[config.mk]
export PLATFORM = asap7
export DESIGN_NAME = p2s
export DESIGN_NICKNAME = d
export VERILOG_FILES = /design/src/rtl/p2s_pkg.sv /design/src/rtl/p2s_bit_counter.sv /design/src/rtl/p2s.sv
export SDC_FILE = /design/constraint.sdc
export NUM_CORES = 1
export LEC_CHECK = 0
export ABC_AREA = 1
export BUFFER_PORTS_ARGS = -buffer_cell BUFx2_ASAP7_75t_R
export CORE_MARGIN = 1.2
export CORE_UTILIZATION = 55
export CORNER = BC
export DETAILED_ROUTE_END_ITERATION = 7
export HOLD_SLACK_MARGIN = 12.0
export PLACE_DENSITY = 0.79
export SETUP_SLACK_MARGIN = 5.0
export SLEW_MARGIN = 40
export SYNTH_ARGS = -nofsm -noshare
export SYNTH_HDL_FRONTEND = slang
export SYNTH_SLANG_ARGS = --single-unit
[constraint.sdc]
# times in ps, capacitances in fF
create_clock -name clk -period 280 [get_ports clk]
set_clock_uncertainty 10 [all_clocks]
set_input_delay 14 -clock clk [delete_from_list [all_inputs] [get_ports clk]]
set_output_delay 14 -clock clk [all_outputs]
set_load 0.5 [all_outputs]
[src/rtl/p2s_pkg.sv]
// rtl/p2s_pkg.sv - shared state encoding, defaults and bit-order helper for p2s
package p2s_pkg;

  localparam int DEFAULT_WIDTH = 64;

  typedef enum logic [1:0] {
    ST_IDLE  = 2'd0,
    ST_SHIFT = 2'd1
  } state_t;

  // Bit of the word presented while the down-counter holds cnt.
  function automatic int unsigned bit_index(input int unsigned cnt,
                                            input int unsigned width,
                                            input logic        msb_first);
    return msb_first ? cnt : (width - 32'd1 - cnt);
  endfunction

endpackage

[src/rtl/p2s_bit_counter.sv]
// rtl/p2s_bit_counter.sv - loadable down-counter with zero flag; holds at zero
module p2s_bit_counter #(
  parameter int W = 6
) (
  input  logic         clk,
  input  logic         rst_n,
  input  logic         load,
  input  logic [W-1:0] load_value,
  input  logic         dec,
  output logic [W-1:0] count,
  output logic         zero
);

  always_ff @(posedge clk or negedge rst_n) begin
    if (!rst_n) begin
      count <= '0;
    end else if (load) begin
      count <= load_value;
    end else if (dec && (count != '0)) begin
      count <= count - W'(1);
    end
  end

  assign zero = (count == '0);

endmodule

[src/rtl/p2s.sv]
// rtl/p2s.sv - parallel-to-serial transmitter with valid/ready input and abort
module p2s
  import p2s_pkg::*;
#(
  parameter int WIDTH     = DEFAULT_WIDTH,
  parameter bit MSB_FIRST = 1'b1
) (
  input  logic             clk,
  input  logic             rst_n,
  input  logic [WIDTH-1:0] data_in,
  input  logic             in_valid,
  output logic             in_ready,
  input  logic             abort,
  output logic             serial_out,
  output logic             enable_out,
  output logic             busy,
  output logic             done
);

  localparam int CW = $clog2(WIDTH);

  state_t           state;
  state_t           state_nxt;
  logic [WIDTH-1:0] word_q;
  logic [WIDTH-1:0] sel;
  logic [CW-1:0]    cnt;
  logic             cnt_zero;
  logic             ready_en;
  logic             last_bit;
  logic             accept;
  logic             load;
  logic             dec;
  logic             so_nxt;
  logic             en_nxt;

  p2s_bit_counter #(.W(CW)) u_cnt (
    .clk        (clk),
    .rst_n      (rst_n),
    .load       (load),
    .load_value (CW'(WIDTH - 1)),
    .dec        (dec),
    .count      (cnt),
    .zero       (cnt_zero)
  );

  // ready_en keeps in_ready low for the first cycle out of reset and after an abort.
  assign last_bit = (state == ST_SHIFT) && cnt_zero;
  assign in_ready = ready_en && ((state == ST_IDLE) || (last_bit && !abort));
  assign accept   = in_valid && in_ready;
  assign busy     = (state == ST_SHIFT);
  assign done     = last_bit && !abort;

  always_comb begin
    state_nxt = state;
    load      = 1'b0;
    dec       = 1'b0;
    so_nxt    = 1'b0;
    en_nxt    = 1'b0;
    sel       = '0;
    case (state)
      ST_IDLE: begin
        if (accept) begin
          load      = 1'b1;
          state_nxt = ST_SHIFT;
        end
      end
      ST_SHIFT: begin
        if (abort)          state_nxt = ST_IDLE;
        else if (!cnt_zero) dec = 1'b1;
        else if (accept)    load = 1'b1;
        else                state_nxt = ST_IDLE;
      end
      default: state_nxt = ST_IDLE;
    endcase
    // The first bit comes straight from data_in so it appears on the accepting edge.
    if (load) begin
      sel    = data_in >> bit_index(WIDTH - 1, WIDTH, MSB_FIRST);
      so_nxt = sel[0];
      en_nxt = 1'b1;
    end else if (dec) begin
      sel    = word_q >> bit_index(32'(cnt) - 32'd1, WIDTH, MSB_FIRST);
      so_nxt = sel[0];
      en_nxt = 1'b1;
    end
  end

  always_ff @(posedge clk or negedge rst_n) begin
    if (!rst_n) begin
      state      <= ST_IDLE;
      word_q     <= '0;
      serial_out <= 1'b0;
      enable_out <= 1'b0;
      ready_en   <= 1'b0;
    end else begin
      state      <= state_nxt;
      serial_out <= so_nxt;
      enable_out <= en_nxt;
      ready_en   <= !((state == ST_SHIFT) && abort);
      if (load) word_q <= data_in;
    end
  end

endmodule

==> summary.md, run 1 <==
| Metric | Value |
|---|---|
| Status | `finished clean` |
| Final Wtd Congestion | `0.579` |
| WL M2 | `501 um` |
| Register bit count reported by yosys | `74` |
| Io pins | `73` |
| Starting Density | `57.4%` |
| Worst IR Drop VDD | `0.0120 V` |
| Top post-synthesis cells by count | `NOR2x1, DFFASRHQNx1, AO21x2, AO21x1, NAND2x1` |
| CTS clock-pin slew for the worst setup and hold paths | `28 ps` |
| Register area share after synthesis | `45.2%` |
| DIE AREA | `169 sq um` |
| DR WL M3 | `933 um` |
| Critical Path Stages | `11` |
| M4 wire length | `165 um` |
| GRT busiest layer | `M2` |
| Worst min-delay path category | `in -> async` |
| Period utilisation layout | `97.1%` |
| Drt first pass iters | `4` |
| Mapped Cells | `416` |
| CP endpoint | `serial_out` |
| Multi-input logic area | `28.7 sq um` |
| Worst reg2reg setup slack | `8 ps` |
| Clock Tree Buf Depth | `2` |
| Area growth from synthesis to layout | `49.8%` |
| Share of the synthesized area in the top cell type | `45.2%` |
| Biggest area consumer among synthesized cells | `DFFASRHQNx1` |
| Pwr dens | `23800 nW/um^2` |
| Slew Viols, Final | `0` |
| Fin. Hold Viols | `0` |
| Crit. End Element | `flop` |
| Library cells used by synthesis | `28` |
| GR Util All Layers | `9.47%` |
| Crit-path leading delay family | `buffers and inverters` |
| Synth Flop Type | `DFFASRHQNx1` |
| Max-cap check violation count | `0` |
| Worst Path Required | `305 ps` |
| Starting DRT DRC Count | `145` |
| Leak | `46.6 nW` |
| H-tree depth | `3` |
| Util after Layout | `86.0%` |
| Num CTS Buffers | `9` |
| GR Util M4 | `3.05%` |
| Die Ht | `13.0 um` |
| CP Cell Sequence | `BUFx6f -> INVx1 -> BUFx3 -> AO21x1 -> OAI21x1 -> NOR2x1 -> OAI21x1 -> NOR2x1 -> OAI21x1 -> NAND2x1 -> OAI21x1` |
| Port Buf Inserts | `72` |
| Clock root cell | `BUFx2` |
| Antenna-violating nets left | `0` |
| DIE WIDTH | `13.0 um` |
| Post-Layout Inst Area | `92.9 sq um` |
| DRC errors left | `0` |
| Vias per cell | `6.01` |
| Filler instances | `408` |
| Hold Slack | `13.9 ps` |
| Worst skew pair latency | `48 ps` |
| Worst Setup SP | `u_cnt.count[1]` |
| Final Setup Violations | `0` |
| Via Count | `5537` |
| Routed wire length per instance | `1.81 um` |
| R2r worst-path depth | `11` |
| Syn_area_per_cell | `0.149 sq um` |
| Critical path data arrival time | `297 ps` |
| Vias in the first global route | `4623` |
| Worst r2r dst | `serial_out` |
| Final HPWL DP | `841 um` |
| Antenna Diode Count | `0` |
| M3 Usage GRT | `20.0%` |
| Reg2reg start | `u_cnt.count[1]` |
| Nets | `908` |
| Post-DP Area | `70.1 sq um` |
| Worst-Margin Slew | `123 ps` |
| Count leader, synth | `NOR2x1` |
| TritonCTS clock tree | `done` |
| Slew headroom | `61.7%` |
| Synthesized area | `62.0 sq um` |
| Routing usage on M2 | `20.2%` |
| Core ar. | `108 sq um` |
| CP Launch Type | `flop` |
| FP Rows | `38` |
| Slowest stage delay, CP | `54 ps` |
| Detailed Route WL | `1670 um` |
| RSZ-0062 raised after global routing | `no` |
| Most frequent CP cell | `OAI21x1` |
| Ranking of synthesized cells by area | `DFFASRHQNx1, NOR2x1, AO21x2, OAI21x1, AO21x1` |
| Fin crit period | `272 ps` |
| Asr flop ratio synth | `100%` |
| Largest net degree at the start of global routing | `38` |
| WS Path Type | `reg -> reg` |
| Total grt overflow | `0` |
| First-pass GRT wire length | `2090 um` |
| Buffers & Inverters on Critical Path | `3` |
| Synth warn | `1` |
| Final setup TNS | `0 ps` |
| Slowest cell on crit path | `DFFASRHQNx1` |
| Crit-path max FO | `37` |
| CTS Sinks | `74` |
| FF+latch area | `28.1 sq um` |
| Max Clk Rate | `3680 MHz` |
| Share of post-route cells with drive strength above 1 | `57.5%` |
## timing repair
| item | 4_1_cts | 5_1_grt |
|---|---|---|
| gates resized for setup | 0 | 8 |
| hold buffers | 129 | 141 |
| hold endpoints to repair | 107 | 104 |
| endpoints found under the setup margin | 0 | 36 |
| setup buffers | 0 | 9 |
## state kept, by name, summed over array words and instances, names as in the netlist
name / count
serial_out: 1
state: 1
ready_en: 1
word_q: 64
u_cnt.count: 6
enable_out: 1
## area by class of cell
class	instances	share of cell area, %
clock inverter	3	0.251
timing repair buffer	365	29.9
tie	74	3.49
tap	76	2.39
multi-input combinational	289	30.9
clock buffer	13	1.48
sequential	74	30.2
inverter	27	1.35
## report_power, final
part	internal, mW	switching [mW]	total [mW]	leakage [nW]
registers	0.539	0.115	0.654	8.55
logic	0.654	0.637	1.29	36.8
clock network	0.118	0.148	0.266	1.21
total	1.31	0.900	2.21	46.6
## how the worst min path moves through the flow
stage                      startpoint    endpoint  slack [ps]  depth (start not counted)
after floorplan                 rst_n  enable_out         -13                          0
after global placement          abort    ready_en          12                          2
after detailed placement        abort    ready_en          12                          2
after CTS                 data_in[10]  word_q[10]         -32                          2
after global routing      data_in[27]  word_q[27]          12                          6
final                           rst_n  word_q[48]          14                          6
## cells in the final DEF, fill, tap and decap left out
| master | Yosys | layout |
|---|---|---|
| NAND2x1 | 27 | 27 |
| INVx5 | 1 | 1 |
| BUFx8 | 0 | 1 |
| NAND3x1 | 1 | 1 |
| INVx3 | 0 | 2 |
| OA21x2 | 5 | 5 |
| OAI21x1 | 23 | 23 |
| BUFx6f | 9 | 2 |
| INVx1 | 25 | 25 |
| NOR2x2 | 4 | 4 |
| NAND2x2 | 4 | 4 |
| TIEHIx1 | 1 | 74 |
| INVx4 | 0 | 1 |
| BUFx2 | 4 | 352 |
| DFFASRHQNx1 | 74 | 74 |
| AND3x1 | 1 | 1 |
| AO21x2 | 59 | 59 |
| INVx2 | 1 | 1 |
| AND3x2 | 0 | 1 |
| AND2x2 | 25 | 25 |
| XOR2x2 | 3 | 3 |
| BUFx4 | 0 | 1 |
| AND3x4 | 1 | 1 |
| AOI211x1 | 1 | 1 |
| BUFx12 | 0 | 2 |
| BUFx3 | 4 | 16 |
| AOI21x1 | 20 | 20 |
| NOR3x1 | 1 | 1 |
| AO21x1 | 27 | 27 |
| OA211x2 | 1 | 1 |
| AOI22x1 | 3 | 3 |
| BUFx12f | 7 | 4 |
| NOR2x1 | 82 | 82 |
## stage by stage
step / setup WS, ps / instances / total power [mW]
3_5_place_dp: 19.3 / 624 / 1.67
6_report: 8.05 / 921 / 2.21
2_1_floorplan: 48.0 / 489 / 1.61
5_1_grt: 4.41 / 921 / 2.28
4_1_cts: 12.7 / 769 / 2.03
3_3_place_gp: 24.3 / 624 / 1.66
## routing by layer
layer | part of all wire (%) | up-vias
M1 | - | 2121
M2 | 30 | 2978
M3 | 56 | 370
M4 | 9.9 | 68
M5 | 4.1 | 0
M6 | 0 | 0
M7 | 0 | -
## worst reg2reg max path, stage delays in order (launching register included)
cell         delay (ps)
DFFASRHQNx1          54
BUFx6f               27
INVx1                42
BUFx3                32
AO21x1               23
OAI21x1              11
NOR2x1               11
OAI21x1              11
NOR2x1                9
OAI21x1              11
NAND2x1               9
OAI21x1              10
## logic make-up after synthesis
group                     synth area share [%]
buffers and inverters                     8.51
and+or+nand+nor                           21.8
DFF                                       45.2
xor gates and xnor gates                 0.776
other                                   0.0706
AOI/OAI and AO/OA                         23.6
No activity file was read; power rests on OpenSTA's default activity.
==> run 2: changes to the inputs <==
- BUFFER_PORTS_ARGS: -buffer_cell BUFx2_ASAP7_75t_R -> not set
- DONT_BUFFER_PORTS: not set -> 1
- PLACE_DENSITY: 0.79 -> 0.73
==> summary.md, run 2 (synthesis results as in run 1) <==
| Metric | Value |
|---|---|
| Status | `complete, but fails checks` |
| Failing checks | `negative hold slack` |
| Starting DRT DRC Count | `77` |
| Final HPWL DP | `763 um` |
| DIE WIDTH | `13.0 um` |
| DIE AREA | `169 sq um` |
| Worst Path Required | `306 ps` |
| Vias in the first global route | `4083` |
| Fin crit period | `269 ps` |
| Nets | `817` |
| CP Launch Type | `flop` |
| Critical path data arrival time | `295 ps` |
| Pwr dens | `24600 nW/um^2` |
| Setup WS pre-CTS | `21.8 ps` |
| Leak | `41.9 nW` |
| Max-cap check violation count | `0` |
| First-pass GRT wire length | `1860 um` |
| Sw Share | `40.2%` |
| Cell-internal power | `1.26 mW` |
| Period utilisation layout | `96.2%` |
| Drt first pass iters | `3` |
| Die Ht | `13.0 um` |
| Detailed Route WL | `1370 um` |
| Depth of the worst hold-timing path | `4` |
| Antenna Diode Count | `0` |
| Via Count | `4873` |
| Worst skew pair latency | `48 ps` |
| Worst-Margin Slew | `195 ps` |
| Comb pwr share | `57.5%` |
| Worst reg2reg setup slack | `11 ps` |
| TritonCTS clock tree | `done` |
| Largest regs | `word_q: 64 flops, u_cnt.count: 6 flops` |
| Slew Viols, Final | `0` |
| Core ar. | `108 sq um` |
| Most frequent cells in the layout | `BUFx2, NOR2x1, DFFASRHQNx1, TIEHIx1, AO21x2` |
| H-tree depth | `3` |
| Clock share of power | `11.8%` |
| RSZ-0062 raised after global routing | `no` |
| Psw | `0.848 mW` |
| Post-layout power | `2.11 mW` |
| FP Rows | `38` |
| Max Clk Rate | `3710 MHz` |
| Slew headroom | `39.0%` |
| Largest net degree at the start of global routing | `75` |
| DR WL M3 | `739 um` |
| R2r worst-path depth | `10` |
| Dpl cells | `552` |
| Num CTS Buffers | `9` |
| Vias per cell | `5.87` |
| Final Wtd Congestion | `0.574` |
| Reg2reg start | `u_cnt.count[1]` |
| Worst r2r dst | `word_q[60]` |
| CTS Sinks | `74` |
| Io pins | `73` |
| Final Setup Violations | `0` |
| Flop pwr share | `30.7%` |
| CTS clock-pin slew for the worst setup and hold paths | `27 ps` |
| M4 wire length | `117 um` |
| Hold Slack | `-8.03 ps` |
| Setup ws final | `10.6 ps` |
| Area growth from synthesis to layout | `38.2%` |
| Fin. Hold Viols | `29` |
| Worst hold path startpoint | `data_in[7]` |
| Starting Density | `57.4%` |
| Max reg flops | `64` |
| Multi-input logic area | `28.6 sq um` |
| Antenna-violating nets left | `0` |
| WL M2 | `471 um` |
| Port Buf Inserts | `0` |
| Worst min-delay path category | `in -> reg` |
| DRC errors left | `0` |
| WS Path Type | `reg -> reg` |
| Commonest non-fill, non-tap cell in the layout | `BUFx2` |
| Largest Register | `word_q` |
| Final cell count without fillers | `830` |
| Crit-path max FO | `35` |
| Top sig layer | `M5` |
| Crit. End Element | `flop` |
| Clock root cell | `BUFx2` |
| GR Util All Layers | `8.42%` |
| Clock Tree Buf Depth | `2` |
| Filler instances | `478` |
| Total grt overflow | `0` |
| Worst IR Drop VDD | `0.0118 V` |
| Hold EP | `word_q[7]` |
| FF+latch area | `28.1 sq um` |
| Final setup TNS | `0 ps` |
| Routed wire length per instance | `1.65 um` |
| Share of post-route cells with drive strength above 1 | `52.4%` |
[run 2: changes by cell type in the layout (fill, tap and decap cells not counted), sizes merged]
cell	before	now
BUF	378	290
AND3	3	2
INV	30	28
[run 2: worst max-delay path by stage]
| stage | from | slack [ps] | depth (start not counted) | to |
|---|---|---|---|---|
| floorplan | u_cnt.count[0] | 48 | 11 | word_q[37] |
| global placement | u_cnt.count[1] | 25 | 10 | serial_out |
| detailed placement | u_cnt.count[1] | 22 | 10 | serial_out |
| CTS | u_cnt.count[1] | 17 | 10 | serial_out |
| global route | u_cnt.count[1] | 6 | 10 | word_q[60] |
| finish | u_cnt.count[1] | 11 | 10 | word_q[60] |
[run 2: layer usage]
layer	vias to the layer above	track usage [%]
M7	-	0
M6	0	0
M5	0	2.92
M4	47	2.91
M3	268	16.0
M2	2621	19.8
M1	1937	-
[run 2: critical path, stage by stage (launching register included)]
cell and delay (ps):
DFFASRHQNx1 55, NAND2x2 21, NOR2x2 16, NAND2x2 13
NOR2x1 11, AO21x2 22, AND3x4 28, BUFx6f 27
NOR2x1 12, AO21x2 14, BUFx2 13
[run 2: metrics by stage]
step           cell area, sq um  utilization (%)
6_report                   85.7             79.3
5_1_grt                    85.7             79.3
3_3_place_gp               64.7             59.9
4_1_cts                    74.7             69.1
3_5_place_dp               64.7             59.9
2_1_floorplan              65.2                -
[run 2: layout make-up]
class	instances	share of cell area (%)
multi-input combinational	288	33.4
sequential	74	32.7
timing repair buffer	275	24.2
tie	74	3.78
tap	76	2.59
clock buffer	15	1.70
inverter	27	1.46
clock inverter	1	0.0851
[run 2: power by group through the flow]
stage	Sequential [mW]	Combinational, mW	Clock, mW
2_1_floorplan	0.638	0.972	0
3_3_place_gp	0.655	0.978	0
3_5_place_dp	0.655	0.986	0
4_1_cts	0.645	1.06	0.251
5_1_grt	0.654	1.26	0.265
6_report	0.647	1.21	0.250
[run 2: repair_timing]
item	CTS	global route
setup buffers	0	8
hold buffers	115	139
endpoints found under the hold margin	148	138
setup endpoints to repair	0	1
resized for setup	0	1
==> run 3: changes to the inputs <==
- CELL_PAD_IN_SITES_DETAIL_PLACEMENT: not set -> 0
- CELL_PAD_IN_SITES_GLOBAL_PLACEMENT: not set -> 2
- CORE_UTILIZATION: 55 -> 43
- PLACE_DENSITY: 0.73 -> not set
- PLACE_DENSITY_LB_ADDON: not set -> 0.1
==> summary.md, run 3 (synthesis results as in run 1) <==
| Metric | Value |
|---|---|
| Util after Layout | `62.3%` |
| Worst Path Required | `304 ps` |
| Hold EP | `word_q[62]` |
| Period utilisation layout | `94.6%` |
| Post-Layout Inst Area | `86.3 sq um` |
| DIE WIDTH | `14.4 um` |
| GR Util All Layers | `7.24%` |
| Die Ht | `14.4 um` |
| Multi-input logic area | `28.6 sq um` |
| Worst r2r dst | `word_q[56]` |
| Critical path data arrival time | `289 ps` |
| Largest regs | `word_q: 64 flops, u_cnt.count: 6 flops` |
| Num CTS Buffers | `9` |
| Fin. Hold Viols | `31` |
| Worst-Margin Slew | `202 ps` |
| DIE AREA | `208 sq um` |
| Drt first pass iters | `2` |
| Worst hold path startpoint | `data_in[62]` |
| Antenna Diode Count | `0` |
| Post-DP Area | `65.0 sq um` |
| Worst reg2reg setup slack | `15 ps` |
| FF+latch area | `28.1 sq um` |
| Worst skew pair latency | `47 ps` |
| Io pins | `73` |
| Vias per cell | `5.64` |
| CTS Sinks | `74` |
| Post-CTS Setup Bufs | `0` |
| Hold Slack | `-5.90 ps` |
| Largest Register | `word_q` |
| R2r worst-path depth | `10` |
| Depth of the worst hold-timing path | `4` |
| Failing checks | `negative hold slack` |
| Starting Density | `44.7%` |
| Vias in the first global route | `4122` |
| Slew Viols, Final | `0` |
| First-pass GRT wire length | `1960 um` |
| Max reg flops | `64` |
| Dpl cells | `562` |
| Max-cap check violation count | `0` |
| Final setup TNS | `0 ps` |
| Final Wtd Congestion | `0.527` |
| Detailed Route WL | `1320 um` |
| Crit. End Element | `flop` |
| Pwr dens | `24300 nW/um^2` |
| Final HPWL DP | `813 um` |
| Routed wire length per instance | `1.57 um` |
| Largest net degree at the start of global routing | `75` |
| Reg2reg start | `u_cnt.count[1]` |
| Clock root cell | `BUFx4` |
| Max Clk Rate | `3780 MHz` |
| Total grt overflow | `0` |
| FP Rows | `43` |
| Share of post-route cells with drive strength above 1 | `52.1%` |
| Commonest non-fill, non-tap cell in the layout | `BUFx2` |
| Slew headroom | `36.8%` |
| Final Setup Violations | `0` |
| Post-layout power | `2.10 mW` |
| TritonCTS clock tree | `done` |
| DRC errors left | `0` |
| CP Launch Type | `flop` |
| Core ar. | `139 sq um` |
| Worst min-delay path category | `in -> reg` |
| Starting DRT DRC Count | `137` |
| RSZ-0062 raised after global routing | `no` |
| Port Buf Inserts | `0` |
| WS Path Type | `reg -> reg` |
| Antenna-violating nets left | `0` |
| Area growth from synthesis to layout | `39.2%` |
| Crit-path max FO | `28` |
| Status | `complete, but fails checks` |
| Clock Tree Buf Depth | `2` |
| Worst IR Drop VDD | `0.00728 V` |
| Final cell count without fillers | `836` |
| Fin crit period | `265 ps` |
| Filler instances | `749` |
| Via Count | `4715` |
| Nets | `813` |
| Most frequent cells in the layout | `BUFx2, NOR2x1, DFFASRHQNx1, TIEHIx1, AO21x2` |
| CTS clock-pin slew for the worst setup and hold paths | `17 ps` |
| Leak | `42.4 nW` |
| H-tree depth | `3` |
==> run 3: per-layer routing <==
layer,share of wire [%],global-route usage [%],vias to the layer above,routed length (um)
M7,0,0,-,0
M6,0,0,0,0
M5,4.1,3.21,0,54
M4,5.9,2.09,45,77
M3,50,13.4,192,655
M2,40,17.0,2549,528
M1,-,-,1929,-
==> run 3: report_power, final <==
| part | switching (mW) | internal [mW] |
|---|---|---|
| Clock | 0.134 | 0.181 |
| Sequential | 0.105 | 0.542 |
| Combinational | 0.584 | 0.554 |
==> run 3: how the worst max path moves through the flow <==
stage,start,end,slack [ps],cells after the start
floorplan,u_cnt.count[0],word_q[37],48,11
global placement,u_cnt.count[1],serial_out,23,13
detailed placement,u_cnt.count[1],serial_out,20,10
CTS,u_cnt.count[1],word_q[30],15,10
global route,u_cnt.count[1],serial_out,5,13
finish,u_cnt.count[1],word_q[56],15,10
==> run 3: layout make-up <==
cell class,count,area share [%]
multi-input cells,288,33.2
flip-flops and latches,74,32.5
repair buffers,271,23.8
tie cells,74,3.75
well taps,86,2.91
clock buffers,16,2.38
inverters,27,1.45
==> run 3: worst max-delay path, cell delays in order, from the launching register on <==
cell	delay, ps
DFFASRHQNx1	53
NAND2x2	22
NOR2x2	17
NAND2x2	13
NOR2x1	12
AO21x2	22
AND3x4	29
BUFx12f	27
NOR2x1	10
AO21x2	13
BUFx2	12
==> run 3: stage by stage <==
step	setup slack, ps	hold slack (ps)
final	15.2	-5.90
after global routing	4.92	-8.90
after CTS	14.7	-31.8
after detailed placement	19.7	-7.17
after global placement	23.5	-6.35
after floorplan	48.0	-12.9
==> run 3: repair_timing <==
item	CTS	global route
hold buffers	117	141
endpoints found under the hold margin	148	63
setup endpoints to repair	0	8
